## src/rtl/dma_int_event_arbiter_pkg.sv

```systemverilog
// Shared definitions for the DMA interrupt event arbiter.
package dma_int_event_arbiter_pkg;

   localparam int unsigned EVT_W  = 42;
   localparam int unsigned ADDR_W = 32;
   localparam int unsigned NUM_W  = 6;
   localparam int unsigned FLAG_W = 4;

   // Bit positions inside the flags nibble
   localparam int unsigned FLAG_OP_DONE   = 0;
   localparam int unsigned FLAG_WR_ERR    = 1;
   localparam int unsigned FLAG_RD_ERR    = 2;
   localparam int unsigned FLAG_INV_DSCR  = 3;

   // Descriptor numbers above the internal range 0..31
   localparam logic [NUM_W-1:0] DSCR_NUM_EXT    = 6'd32;
   localparam logic [NUM_W-1:0] DSCR_NUM_STREAM = 6'd33;

   typedef enum logic {
      ST_IDLE = 1'b0,
      ST_PUSH = 1'b1
   } state_t;

   typedef struct packed {
      logic [ADDR_W-1:0] addr;
      logic [NUM_W-1:0]  num;
      logic [FLAG_W-1:0] flags;
   } evt_word_t;

endpackage

```

## src/rtl/dma_rr_arbiter.sv

```systemverilog
// Round-robin selector: lowest requesting index at or above ptr, wrapping to 0.
module dma_rr_arbiter
   import dma_int_event_arbiter_pkg::*;
#(
   parameter int unsigned N = 4,
   localparam int unsigned IDX_W = $clog2(N)
) (
   input  logic [N-1:0]     req,
   input  logic [IDX_W-1:0] ptr,
   output logic [N-1:0]     grant,
   output logic [IDX_W-1:0] winner,
   output logic             any
);

   logic found;

   // Scan N positions starting at ptr; first requester seen wins
   always_comb begin : sel
      int unsigned idx;
      grant  = '0;
      winner = '0;
      found  = 1'b0;
      any    = |req;
      for (int unsigned k = 0; k < N; k++) begin
         idx = 32'(ptr) + k;
         if (idx >= N) idx = idx - N;
         if (!found && req[idx]) begin
            found      = 1'b1;
            grant[idx] = 1'b1;
            winner     = IDX_W'(idx);
         end
      end
   end

endmodule

```

## src/rtl/dma_int_event_arbiter.sv

```systemverilog
// Arbitrates per-requester DMA interrupt events into a single event FIFO port.
module dma_int_event_arbiter
   import dma_int_event_arbiter_pkg::*;
#(
   parameter int unsigned NUM_REQ = 4,
   parameter int unsigned EVT_W   = dma_int_event_arbiter_pkg::EVT_W
) (
   input  logic                 clock,
   input  logic                 reset,
   input  logic [NUM_REQ-1:0]   req_valid,
   input  logic [32*NUM_REQ-1:0] req_addr,
   input  logic [6*NUM_REQ-1:0] req_num,
   input  logic [4*NUM_REQ-1:0] req_flags,
   output logic [NUM_REQ-1:0]   req_ack,
   output logic                 evt_valid,
   input  logic                 evt_ready,
   output logic [EVT_W-1:0]     evt_data,
   output logic [15:0]          evt_count,
   output logic                 busy
);

   localparam int unsigned IDX_W = $clog2(NUM_REQ);

   state_t             state, state_nxt;
   logic [IDX_W-1:0]   rr_ptr, ptr_nxt;
   logic [NUM_REQ-1:0] grant, ack_nxt;
   logic [IDX_W-1:0]   winner;
   logic               any;
   logic               valid_nxt;
   logic [EVT_W-1:0]   data_nxt;
   logic [15:0]        cnt_nxt;
   evt_word_t          win_word;

   dma_rr_arbiter #(.N(NUM_REQ)) u_rr (
      .req    (req_valid),
      .ptr    (rr_ptr),
      .grant  (grant),
      .winner (winner),
      .any    (any)
   );

   // Gather the winning requester's slices into one event word
   always_comb begin
      win_word = '0;
      for (int unsigned i = 0; i < NUM_REQ; i++) begin
         if (grant[i]) begin
            win_word.addr  = req_addr[32*i +: 32];
            win_word.num   = req_num[6*i +: 6];
            win_word.flags = req_flags[4*i +: 4];
         end
      end
   end

   // State register
   always_ff @(posedge clock or posedge reset) begin
      if (reset) state <= ST_IDLE;
      else       state <= state_nxt;
   end

   // Next state: arbitrate only in IDLE, leave PUSH on FIFO acceptance
   always_comb begin
      state_nxt = state;
      case (state)
         ST_IDLE: if (any)                    state_nxt = ST_PUSH;
         ST_PUSH: if (evt_valid && evt_ready) state_nxt = ST_IDLE;
         default:                             state_nxt = ST_IDLE;
      endcase
   end

   // Output/datapath next values; everything holds unless an event moves
   always_comb begin
      ack_nxt   = '0;
      valid_nxt = evt_valid;
      data_nxt  = evt_data;
      cnt_nxt   = evt_count;
      ptr_nxt   = rr_ptr;
      case (state)
         ST_IDLE: begin
            if (any) begin
               ack_nxt   = grant;
               valid_nxt = 1'b1;
               data_nxt  = EVT_W'(win_word);
               ptr_nxt   = (32'(winner) == NUM_REQ - 1) ? '0 : winner + IDX_W'(1);
            end
         end
         ST_PUSH: begin
            if (evt_valid && evt_ready) begin
               valid_nxt = 1'b0;
               if (evt_count != 16'hFFFF) cnt_nxt = evt_count + 16'd1;
            end
         end
         default: ;
      endcase
   end

   // Output and pointer registers
   always_ff @(posedge clock or posedge reset) begin
      if (reset) begin
         rr_ptr    <= '0;
         req_ack   <= '0;
         evt_valid <= 1'b0;
         evt_data  <= '0;
         evt_count <= '0;
         busy      <= 1'b0;
      end else begin
         rr_ptr    <= ptr_nxt;
         req_ack   <= ack_nxt;
         evt_valid <= valid_nxt;
         evt_data  <= data_nxt;
         evt_count <= cnt_nxt;
         busy      <= (state_nxt == ST_PUSH);
      end
   end

endmodule

```

## config.mk

```make
export PLATFORM = asap7
export DESIGN_NAME = dma_int_event_arbiter
export DESIGN_NICKNAME = d
export VERILOG_FILES = /design/src/rtl/dma_int_event_arbiter_pkg.sv /design/src/rtl/dma_rr_arbiter.sv /design/src/rtl/dma_int_event_arbiter.sv
export SDC_FILE = /design/constraint.sdc
export NUM_CORES = 1
export LEC_CHECK = 0
export BUFFER_PORTS_ARGS = -buffer_cell BUFx2_ASAP7_75t_R
export CORE_MARGIN = 1
export CORE_UTILIZATION = 50
export CORNER = BC
export CTS_CLUSTER_DIAMETER = 15
export DETAILED_ROUTE_END_ITERATION = 6
export GPL_TIMING_DRIVEN = 0
export PLACE_DENSITY_LB_ADDON = 0.15
export SLEW_MARGIN = 20
export SYNTH_ARGS = -nofsm -noshare
export SYNTH_HDL_FRONTEND = slang
export SYNTH_SLANG_ARGS = --single-unit
```

## constraint.sdc

```tcl
# times in ps, capacitances in fF
create_clock -name clock -period 535 [get_ports clock]
set_input_delay 26.75 -clock clock [delete_from_list [all_inputs] [get_ports clock]]
set_output_delay 26.75 -clock clock [all_outputs]
set_load 3 [all_outputs]
```

-- After elaboration in Yosys (flattened, before gate mapping)
Cells that the tools add are included.
- add/sub/neg operators: 9
- magnitude comparators: 12
- eq/ne operators: 4
- muxes and demuxes: 44
- bitwise gates (word level): 4
- reductions and logical operators: 15
- operators by type and width (operator ; number):
    42-bit two-way mux ; 4
    32-bit by 1-bit greater-or-equal comparator with 1-bit output, second input constant ; 4
    32-bit by 3-bit < comparator with 1-bit output, second input constant ; 4
    32-bit two-way mux ; 4
    32-bit by 3-bit greater-or-equal comparator with 1-bit output, second input constant ; 3
    32-bit by 3-bit subtractor with 32-bit output, second input constant ; 3
    4-bit two-way mux ; 6
    16-bit by 1-bit adder with 16-bit output, second input constant ; 1
    16-bit inequality test, second input constant ; 1
    1-bit two-way mux ; 15
    4-bit bitwise OR ; 3
    2-bit two-way mux ; 5
    1-bit binary-select mux with 2-bit select ; 4
    1-bit demux with 2-bit select ; 4
    1-bit logical AND ; 8
    2-bit by 2-bit adder with 3-bit output, second input constant ; 2
    1-bit one-hot mux with 2 select lines ; 2
    2-bit AND reduction ; 2
    4-bit OR reduction ; 1
    2-bit by 3-bit subtractor with 4-bit output, second input constant ; 1
    2-bit by 1-bit adder with 3-bit output, second input constant ; 1
    2-bit by 3-bit greater-or-equal comparator with 1-bit output, second input constant ; 1
    1-bit logical NOT ; 3
    3-bit AND reduction ; 1
    other kinds (5) ; 5
- register bits: 66
- input bits: 175
- output and inout bits: 64
- logic and storage cells: 94

-- Depth between registers and ports, before layout
Gate-level depths: netlist of the first run.
- depth in word-level cells: 18
- gate-level depth with buffers: 8
- mapped depth without buffers: 5

-- Hierarchy
From an unflattened synthesis of the first run, not the netlist that was laid out.
- cell total of the unflattened synthesis: 431
- area total of the unflattened synthesis: 60.959 sq um
- by module, submodules not included (module ; instances ; cells each ; area an instance (sq um) ; seq. area each (sq um)):
    dma_int_event_arbiter ; 1 ; 402 ; 57.708 ; 25.019
    dma_rr_arbiter ; 1 ; 29 ; 3.251 ; 0.000

-- Worst setup path after synthesis of the first run
Ideal clock, no wire load.
- path kind: flip-flop to flip-flop
- start: register evt_count[0]
- end: register evt_count[13]
- library setup time: 15.4 ps
- arrival: 186.8 ps
- required time: 519.6 ps
- path slack: 332.8 ps
- stages on the path, launching flop included: 6
- path buffers: 0
- clock period less this slack: 202.2 ps
- cells stage by stage: DFFASRHQNx1 -> OR5x1 -> OR3x2 -> OR5x1 -> NOR2x1 -> XNOR2x1
- word-level cells in the longest chain between the ends: 2
- elaborated cells between the ends (all ways): 3
- classes of those cells: add/sub: 1; eq/ne: 1; reduce/logical: 1
- RTL lines (item ; line ; RTL):
    from (decl) ; dma_int_event_arbiter.sv:18 ; output logic [15:0] evt_count,
    from (signal assigned) ; dma_int_event_arbiter.sv:110 ; evt_count <= cnt_nxt;
    parallel branches: the longest is 2 deep, another holds 16-bit by 1-bit adder with 16-bit output ; -- ;
Several ways; the timed one is not identified.
A chain may end at the register's enable or synchronous reset.

-- Worst setup path in the final report of the first run
Same ends and word-level chain as after synthesis.

==> results of run 1 <==
[worst max path at each step]
stage / depth (start not counted) / end / startpoint
finish: 5 / evt_count[13]$_DFFE_PP0P_ / evt_count[0]$_DFFE_PP0P_
global route: 5 / evt_count[1]$_DFFE_PP0P_ / evt_count[0]$_DFFE_PP0P_
CTS: 5 / evt_count[13]$_DFFE_PP0P_ / evt_count[0]$_DFFE_PP0P_
detailed placement: 5 / evt_count[13]$_DFFE_PP0P_ / evt_count[0]$_DFFE_PP0P_
global placement: 5 / evt_count[13]$_DFFE_PP0P_ / evt_count[0]$_DFFE_PP0P_
floorplan: 5 / evt_count[13]$_DFFE_PP0P_ / evt_count[0]$_DFFE_PP0P_
[kinds of logic (layout without fill, tap and decap cells)]
family / count (synthesis) / after routing / synth area share
AO/OA/AOI/OAI: 193 / 193 / 0.367
other: 1 / 66 / 0.000738
XOR/XNOR: 11 / 11 / 0.0300
buffers and inverters: 109 / 365 / 0.107
AND/OR/NAND/NOR: 45 / 45 / 0.0733
flip-flops: 66 / 66 / 0.422
[layout make-up]
class                   instances  area, µm²
fillers                       648       33.0
multi-input cells             249       27.9
flip-flops and latches         66       25.0
repair buffers                242       18.1
inverters                      74       3.31
plain buffers                  35       3.06
tie cells                      66       2.89
well taps                      80       2.33
clock buffers                  12       1.44
clock inverters                 2      0.146
[per-stage QoR]
step | area (µm²) | hold WS (ps)
after floorplan | 62.1 | 37.6
after global placement | 81.8 | 38.7
after detailed placement | 82.5 | 29.2
after CTS | 84.2 | 1.01
after global routing | 84.2 | 0.458
final | 84.2 | 1.57
[Yosys cell counts, drive strengths merged (4+ instances only)]
master,number
XNOR2,11
OA211,4
INV,74
AND3,4
OR3,12
AND2,9
DFFASRHQN,66
NOR2,5
BUF,35
OA21,50
AO222,42
AO21,88
OR4,7
[per-layer routing]
layer,up-vias,GRT usage,part of all wire
M6,0,0,0
M5,0,0.0611,0.082
M4,169,0.0522,0.12
M7,-,0,0
M2,2963,0.262,0.32
M3,494,0.255,0.47
M1,2109,-,-
[worst max-delay path: cells and delay by family (launching register included)]
family	cells	cell delay (ps)
flops	1	58
simple gates	4	126
xor+xnor	1	17
[power breakdown]
part / switching (mW) / internal [mW] / total [mW]
sequential: 0.0397 / 0.308 / 0.348
clock: 0.0661 / 0.0671 / 0.133
combinational: 0.342 / 0.373 / 0.715
[state kept, by name (all words and copies together), names as in the netlist]
register / flops
evt_valid: 1
rr_ptr: 2
evt_data: 42
busy: 1
evt_count: 16
req_ack: 4
[what timing repair did]
action / CTS / global route
setup buffers: 0 / 0
hold buffers: 2 / 0
endpoints found under the hold margin: 12 / 0
==> impl_metrics.yaml, run 1 <==
run_status:
  status: "complete, no violations"
worst_setup_path:
  end_kind: "flop"
  cp_common_cell: "OR5x1"
  worstReg2RegEnd: "evt_count[13]$_DFFE_PP0P_"
  regToRegSetupSlack_ps: 319
  worstSetupStartpointType: "flop"
  r2r-start: "evt_count[0]$_DFFE_PP0P_"
  cp.required_ps: 567
  crit_fanout: 7
  critical_path_arrival_ps: 248
  path_cells: "OR5x1 -> OR3x2 -> OR5x1 -> NOR2x1 -> XNOR2x1"
  r2r_cells: 5
  cp_slowest_cell: "DFFASRHQNx1"
  critical_path_class: "reg -> reg"
  slowest_delay_ps: 58
grt:
  overflow: 0
  grt_max_degree: 34
  grt.total_usage: 0.128
  grt_pass1_vias: 5685
  grt_pass1_wl_um: 2720
yosys:
  synth_top_flop_cell: "DFFASRHQNx1"
  yosysUniqueCellTypes: 33
  synth_cells: 425
  ys_warn_count: 1
  ys_seq_area_frac: 0.422
  synth_largest_area_cell: "DFFASRHQNx1"
  postSynth.asyncResetShare: 1.00
  synth_area_um2: 59.3
  synth_area_leaders: "DFFASRHQNx1, AO21x1, AO222x2"
  avgSynthCellArea_um2: 0.139
  ys_ff_latch: 66
  synth_top_area_frac: 0.422
sta:
  skew_ps: 2.80
  relSlewSlack: 0.819
  tns_ps: 0
  max_slew.worst_pin.slew_ps: 57.9
  period_needed_ps: 216
  setup_viol: 0
  rsz0062_at_grt: "false"
  fmax_ghz: 4.63
  post-route-period-util: 0.404
  report.final.slew_viol_count: 0
  setup_slack_ps: 319
  final-hold-violation-count: 0
clocking:
  clk_latency_ps: 46
  clock_path_buffers: 2
  clk_pin_slew_ps: 16
  cts_tree: "built"
  cts-buffers-inserted: 9
  cts_sinks: 66
  htreeDepth: 3
  cts_resized: 0
  clockRootBuffer: "BUFx4"
placement:
  dp_cells: 810
  place.gp.congestion: 0.574
  post-dp-hpwl_um: 1430
  dp_slack_ps: 323
  port_buffers: 238
final_layout:
  nNetsFinal: 918
  finish.utilization: 0.718
  drive_above_1_share: 0.554
  layout_commonest_cell: "BUFx2"
  area_delta_synth_final_pct: 42.0
  final_cell_mix: "BUFx2, AO21x1, INVx1"
  diodes: 0
  stdcell_count: 826
run:
  drv_cap: 0
die:
  die_x_um: 12.9
  die_area_um2: 166
  dieHeight_um: 12.9
  fp-row-count: 40
  initial_utilization: 0.506
  pin_count: 239
  fp.coreArea_um2: 117
detailed_routing:
  drc: 0
  route.vias.total: 5735
  drt-m2-wl_um: 570
  wl_m3_um: 843
  drt_first_pass_iters: 4
  wl_per_cell_um: 2.15
  vias_per_cell: 6.94
  ant_nets: 0
  first_iter_violations: 124
  wirelength_um: 1780
  wl_m4_um: 215
power_and_ir_drop:
  p_per_area_nw_per_um2: 14200
  leakage_nw: 41.7
  power_mw: 1.20
  peakVddDrop_mv: 6.03
min_path:
  hp-class: "in -> async"
(Power assumes the default switching activity.)
==> run 2, diff against run 1 <==
--- a/config.mk
+++ b/config.mk
@@ -7,7 +7,7 @@
 export LEC_CHECK = 0
 export BUFFER_PORTS_ARGS = -buffer_cell BUFx2_ASAP7_75t_R
 export CORE_MARGIN = 1
-export CORE_UTILIZATION = 50
+export CORE_UTILIZATION = 48
 export CORNER = BC
 export CTS_CLUSTER_DIAMETER = 15
 export DETAILED_ROUTE_END_ITERATION = 6
==> constraint.sdc (replaced) <==
# times in ps, capacitances in fF
create_clock -name clock -period 205 [get_ports clock]
set_input_delay 10.25 -clock clock [delete_from_list [all_inputs] [get_ports clock]]
set_output_delay 10.25 -clock clock [all_outputs]
set_load 3 [all_outputs]
==> run 2 against run 1 <==
Effect of this change: the flow now finishes with violations (setup timing); worst hold slack gained 0.55 ps; global-route usage grew 1.9 points; total power grew to 2.8 times the previous value; sequential share of layout area shrank 4.5 points; largest power group unchanged; die area grew 3.5%; clock power grew to 2.5 times the previous value; clock skew grew 0.28 ps; sequential power grew to 2.6 times the previous value; non-clock buffer count grew 184; core utilization grew 11 points; via count grew 22%.
==> impl_metrics.yaml, run 2 (same netlist as run 1, synthesis figures left out) <==
run_status:
  status: "finished, violations left"
  violations: "setup timing"
power_and_ir_drop:
  power.internal_mw: 2.08
  power.share.switching: 0.380
  p_comb_frac: 0.632
  p_sw_mw: 1.27
  leakage_nw: 51.5
  peakVddDrop_mv: 15.8
  power_frac_clock: 0.101
  power_mw: 3.36
  seqPwrFrac: 0.268
  p_per_area_nw_per_um2: 33900
detailed_routing:
  drt_first_pass_iters: 4
  wl_m4_um: 360
  wl_per_cell_um: 2.19
  wl_m3_um: 1060
  vias_per_cell: 6.90
  route.vias.total: 6992
  wirelength_um: 2220
  ant_nets: 0
  drt-m2-wl_um: 609
  first_iter_violations: 217
  drc: 0
worst_setup_path:
  worstReg2RegEnd: "evt_data[32]$_DFFE_PP0P_"
  r2r-start: "rr_ptr[1]$_DFFE_PP0P_"
  slowest_delay_ps: 50
  critical_path_class: "reg -> reg"
  regToRegSetupSlack_ps: -4
  crit_fanout: 8
  cp_slowest_cell: "DFFASRHQNx1"
  end_kind: "flop"
  crit_start: "rr_ptr[1]$_DFFE_PP0P_"
  critical_path.endpoint: "evt_data[32]$_DFFE_PP0P_"
  critical_path_arrival_ps: 251
  cp.required_ps: 248
  path_cells: "BUFx6f -> INVx6 -> AO21x1 -> OA211x2 -> BUFx3 -> AO222x2 -> OA21x2"
  r2r_cells: 7
  worstSetupStartpointType: "flop"
final_layout:
  area_delta_synth_final_pct: 67.1
  nNetsFinal: 1103
  drive_above_1_share: 0.645
  layout_commonest_cell: "BUFx2"
  finish.utilization: 0.829
  reg_top3: "evt_data x42, evt_count x16, req_ack x4"
  diodes: 0
  final_cell_mix: "BUFx2, AO21x1, INVx1"
  largest_register_ffs: 42
  largest-register: "evt_data"
placement:
  post-dp-hpwl_um: 1410
  place.gp.congestion: 0.563
  port_buffers: 238
  dp_slack_ps: -5.71
clocking:
  clk_latency_ps: 47
  cts_tree: "built"
  cts-buffers-inserted: 9
  clockRootBuffer: "BUFx4"
  htreeDepth: 3
  cts_sinks: 66
  clk_pin_slew_ps: 18
  clock_path_buffers: 2
die:
  die_x_um: 13.1
  initial_utilization: 0.496
  pin_count: 239
  dieHeight_um: 13.1
  fp.coreArea_um2: 120
  die_area_um2: 172
  fp-row-count: 40
min_path:
  hp-class: "in -> reg"
grt:
  grt.total_usage: 0.147
  grt_max_degree: 31
  overflow: 0
  grt_pass1_vias: 6737
  grt_pass1_wl_um: 3290
sta:
  fmax_ghz: 4.80
  relSlewSlack: 0.818
  rsz0062_at_grt: "true"
  setup_slack_ps: -3.53
  final-hold-violation-count: 0
  setup_viol: 27
  post-route-period-util: 1.02
  period_needed_ps: 209
  max_slew.worst_pin.slew_ps: 58.3
  report.final.slew_viol_count: 0
  skew_ps: 3.08
run:
  drv_cap: 0
==> run 2: area by class of cell <==
type	count	area, µm²
timing repair buffer	427	31.8
tap	80	2.33
sequential	66	25.0
inverter	74	3.32
multi-input combinational	250	28.1
clock inverter	6	0.481
buffer	34	4.05
clock buffer	10	1.09
fill	523	20.5
tie	66	2.89
==> run 2: metrics by stage <==
step                      setup TNS, ps  cell area, µm²  cells  hold WS [ps]
after CTS                             0            96.5    996         0.527
after detailed placement          -36.3            82.5    810          20.1
after global placement            -20.7            81.8    808          38.9
final                             -43.9            99.1   1013          2.12
after floorplan                       0            62.1    490          23.1
after global routing              -61.6            99.1   1013         0.426
==> run 2: repair_timing <==
action,CTS,global route
gates cloned,0,5
pin swaps,0,8
setup endpoints to repair,46,48
gates resized for setup,0,29
setup buffers,3,6
hold endpoints to repair,81,6
hold buffers,167,8
==> run 2: worst min-delay path by stage <==
stage                                    startpoint                         to  slack (ps)  cells past startpoint
after floorplan                        req_valid[3]      rr_ptr[0]$_DFFE_PP0P_          23                      2
after global routing                    req_addr[8]   evt_data[18]$_DFFE_PP0P_         0.4                      4
after CTS                              req_addr[29]   evt_data[39]$_DFFE_PP0P_         0.5                      4
after detailed placement                      reset  evt_count[12]$_DFFE_PP0P_          20                      2
after global placement    evt_count[15]$_DFFE_PP0P_  evt_count[15]$_DFFE_PP0P_          39                      1
final                                   req_addr[8]   evt_data[18]$_DFFE_PP0P_           2                      4
==> run 2: worst max-delay path: cells and delay by family, from the launching register on <==
kind / cells / cell delay, ps
AOI/OAI and AO/OA: 4 / 105
DFF: 1 / 50
buffers and inverters: 3 / 48
==> run 2: routing by layer <==
layer  vias up  global-route usage
M6           0                   0
M4         185              0.0581
M1        2483                   -
M7           -                   0
M3         820               0.295
M2        3500               0.286
M5           4              0.0867
==> run 2: power by group through the flow <==
stage                     clock (mW)  combinational [mW]  sequential, mW
final                          0.338                2.12           0.898
after global routing           0.352                2.18           0.905
after CTS                      0.337                1.98           0.896
after detailed placement           0                1.86           0.923
after global placement             0                1.84           0.922
after floorplan                    0                1.41           0.911
==> run 3, diff against run 2 <==
==> constraint.sdc (replaced) <==
# times in ps, capacitances in fF
create_clock -name clock -period 205 [get_ports clock]
set_input_delay 61.5 -clock clock [delete_from_list [all_inputs] [get_ports clock]]
set_output_delay 61.5 -clock clock [all_outputs]
set_load 3 [all_outputs]
==> run 3 against run 2 <==
Effect of this change: the run now ends clean; non-clock buffer count decreased by 178; sequential power fell by 0.7%; design area is 14% lower; final cell count decreased by 18%; wire length fell by 22%; worst setup slack gained 6.6 ps; register-to-register slack improved by 7 ps; combinational power fell by 9%; total power shrank 6.0%; sequential share of layout area increased by 4.2 points; critical path type unchanged; largest cell class is now multi-input gates.
==> impl_metrics.yaml, run 3 (same netlist as run 1, synthesis figures left out) <==
min_path:
  hp-class: "in -> async"
sta:
  relSlewSlack: 0.835
  setup_viol: 0
  hold_slack_ps: 18.5
  rsz0062_at_grt: "true"
  max_slew.worst_pin.slew_ps: 52.9
  post-route-period-util: 0.985
  tns_ps: 0
  period_needed_ps: 202
  fmax_ghz: 4.95
  final-hold-violation-count: 0
  setup_slack_ps: 3.12
  skew_ps: 2.93
  report.final.slew_viol_count: 0
detailed_routing:
  route.vias.total: 5640
  top_layer: "M5"
  wl_m3_um: 773
  wl_per_cell_um: 2.09
  wl_m4_um: 288
  drt_first_pass_iters: 4
  wirelength_um: 1740
  vias_per_cell: 6.76
  drt-m2-wl_um: 537
  drc: 0
  first_iter_violations: 159
  ant_nets: 0
worst_setup_path:
  r2r_cells: 8
  r2r-start: "rr_ptr[1]$_DFFE_PP0P_"
  cp_slowest_cell: "DFFASRHQNx1"
  end_kind: "flop"
  path_cells: "BUFx6f -> INVx5 -> AO21x1 -> OA211x2 -> BUFx6f -> BUFx4f -> AO222x2 -> OA21x2"
  cp.required_ps: 248
  cp_common_cell: "BUFx6f"
  slowest_delay_ps: 43
  worstSetupStartpointType: "flop"
  path_buf_inv: 4
  crit_fanout: 10
  regToRegSetupSlack_ps: 3
  critical_path_arrival_ps: 245
  critical_path_class: "reg -> reg"
  worstReg2RegEnd: "evt_data[29]$_DFFE_PP0P_"
  crit_family: "compound AO/OA/AOI/OAI gates"
final_layout:
  largest-register: "evt_data"
  reg_top3: "evt_data x42, evt_count x16, req_ack x4"
  drive_above_1_share: 0.560
  largest_register_ffs: 42
  nNetsFinal: 924
  stdcell_count: 834
  diodes: 0
  finish.utilization: 0.711
  register_area_um2: 25.0
  multi_input_area_um2: 27.9
  fill_cells: 662
  layout_commonest_cell: "BUFx2"
  final_cell_mix: "BUFx2, AO21x1, INVx1"
  area_delta_synth_final_pct: 43.5
grt:
  grt_max_degree: 31
  grt.total_usage: 0.120
  overflow: 0
  grt_pass1_vias: 5533
  grt_pass1_wl_um: 2680
die:
  dieHeight_um: 13.1
  pin_count: 239
  die_area_um2: 172
  initial_utilization: 0.496
  fp.coreArea_um2: 120
  fp-row-count: 40
  die_x_um: 13.1
run:
  drv_cap: 0
power_and_ir_drop:
  peakVddDrop_mv: 15.6
  p_per_area_nw_per_um2: 37100
  leakage_nw: 42.5
clocking:
  cts_tree: "built"
  clk_pin_slew_ps: 18
  clock_path_buffers: 2
  cts_sinks: 66
  cts-buffers-inserted: 9
  clockRootBuffer: "BUFx4"
  clk_latency_ps: 47
  htreeDepth: 3
placement:
  port_buffers: 238
  dp_slack_ps: -34.8
  place.gp.congestion: 0.563
  dp_cells: 810
  post-dp-hpwl_um: 1410
run_status:
  status: "complete, no violations"
-- run 3: cell types whose count changed in the layout (fill, tap and decap cells not counted) --
cell     change
AO22x1       +1
AO22x2       -1
BUFx12f      -5
BUFx2      -173
BUFx3        -2
BUFx4        -1
BUFx4f       +3
INVx5        +1
INVx6        -1
OA211x2      -1
-- run 3: area by class of cell --
type,instances,share of cell area
Buffer,35,0.0389
Multi-Input combinational cell,249,0.328
Tap cell,80,0.0274
Timing Repair Buffer,248,0.220
Inverter,74,0.0389
Sequential cell,66,0.294
Clock buffer,10,0.0129
Tie cell,66,0.0339
Clock inverter,6,0.00566
-- run 3: report_power, final --
group | internal, mW | switching [mW]
logic | 1.01 | 0.913
registers | 0.804 | 0.0880
clock network | 0.143 | 0.192
total | 1.96 | 1.19
-- run 3: stage by stage --
stage | power [mW] | instance area, µm²
CTS | 3.14 | 84.5
global placement | 2.76 | 81.8
detailed placement | 2.78 | 82.5
global route | 3.25 | 85.1
finish | 3.15 | 85.1
floorplan | 2.32 | 62.1
-- run 3: worst max-delay path by stage --
stage,cells past startpoint,endpoint,startpoint
6_report,8,evt_data[29]$_DFFE_PP0P_,rr_ptr[1]$_DFFE_PP0P_
5_1_grt,3,evt_count[1],evt_count[1]$_DFFE_PP0P_
4_1_cts,3,busy,busy$_DFF_PP0_
3_5_place_dp,7,evt_data[16]$_DFFE_PP0P_,req_valid[1]
3_3_place_gp,7,evt_data[20]$_DFFE_PP0P_,req_valid[1]
2_1_floorplan,5,evt_count[13]$_DFFE_PP0P_,evt_count[0]$_DFFE_PP0P_
-- run 3: worst reg2reg max path: stages, from the launching register on --
cell	delay, ps
DFFASRHQNx1	43
BUFx6f	18
INVx5	8
AO21x1	17
OA211x2	26
BUFx6f	16
BUFx4f	19
AO222x2	33
OA21x2	17
-- run 3: repair_timing --
item                                    CTS  global route
hold buffers                              0             0
endpoints found under the setup margin   47            23
resized for setup                         2             7
setup buffers                             5             3
pin swaps                                 0             3
-- run 3: layer usage --
| layer | up-vias | track usage |
|---|---|---|
| M1 | 2122 | - |
| M2 | 2851 | 0.243 |
| M3 | 530 | 0.221 |
| M4 | 137 | 0.0649 |
| M5 | 0 | 0.0650 |
| M6 | 0 | 0 |
| M7 | - | 0 |
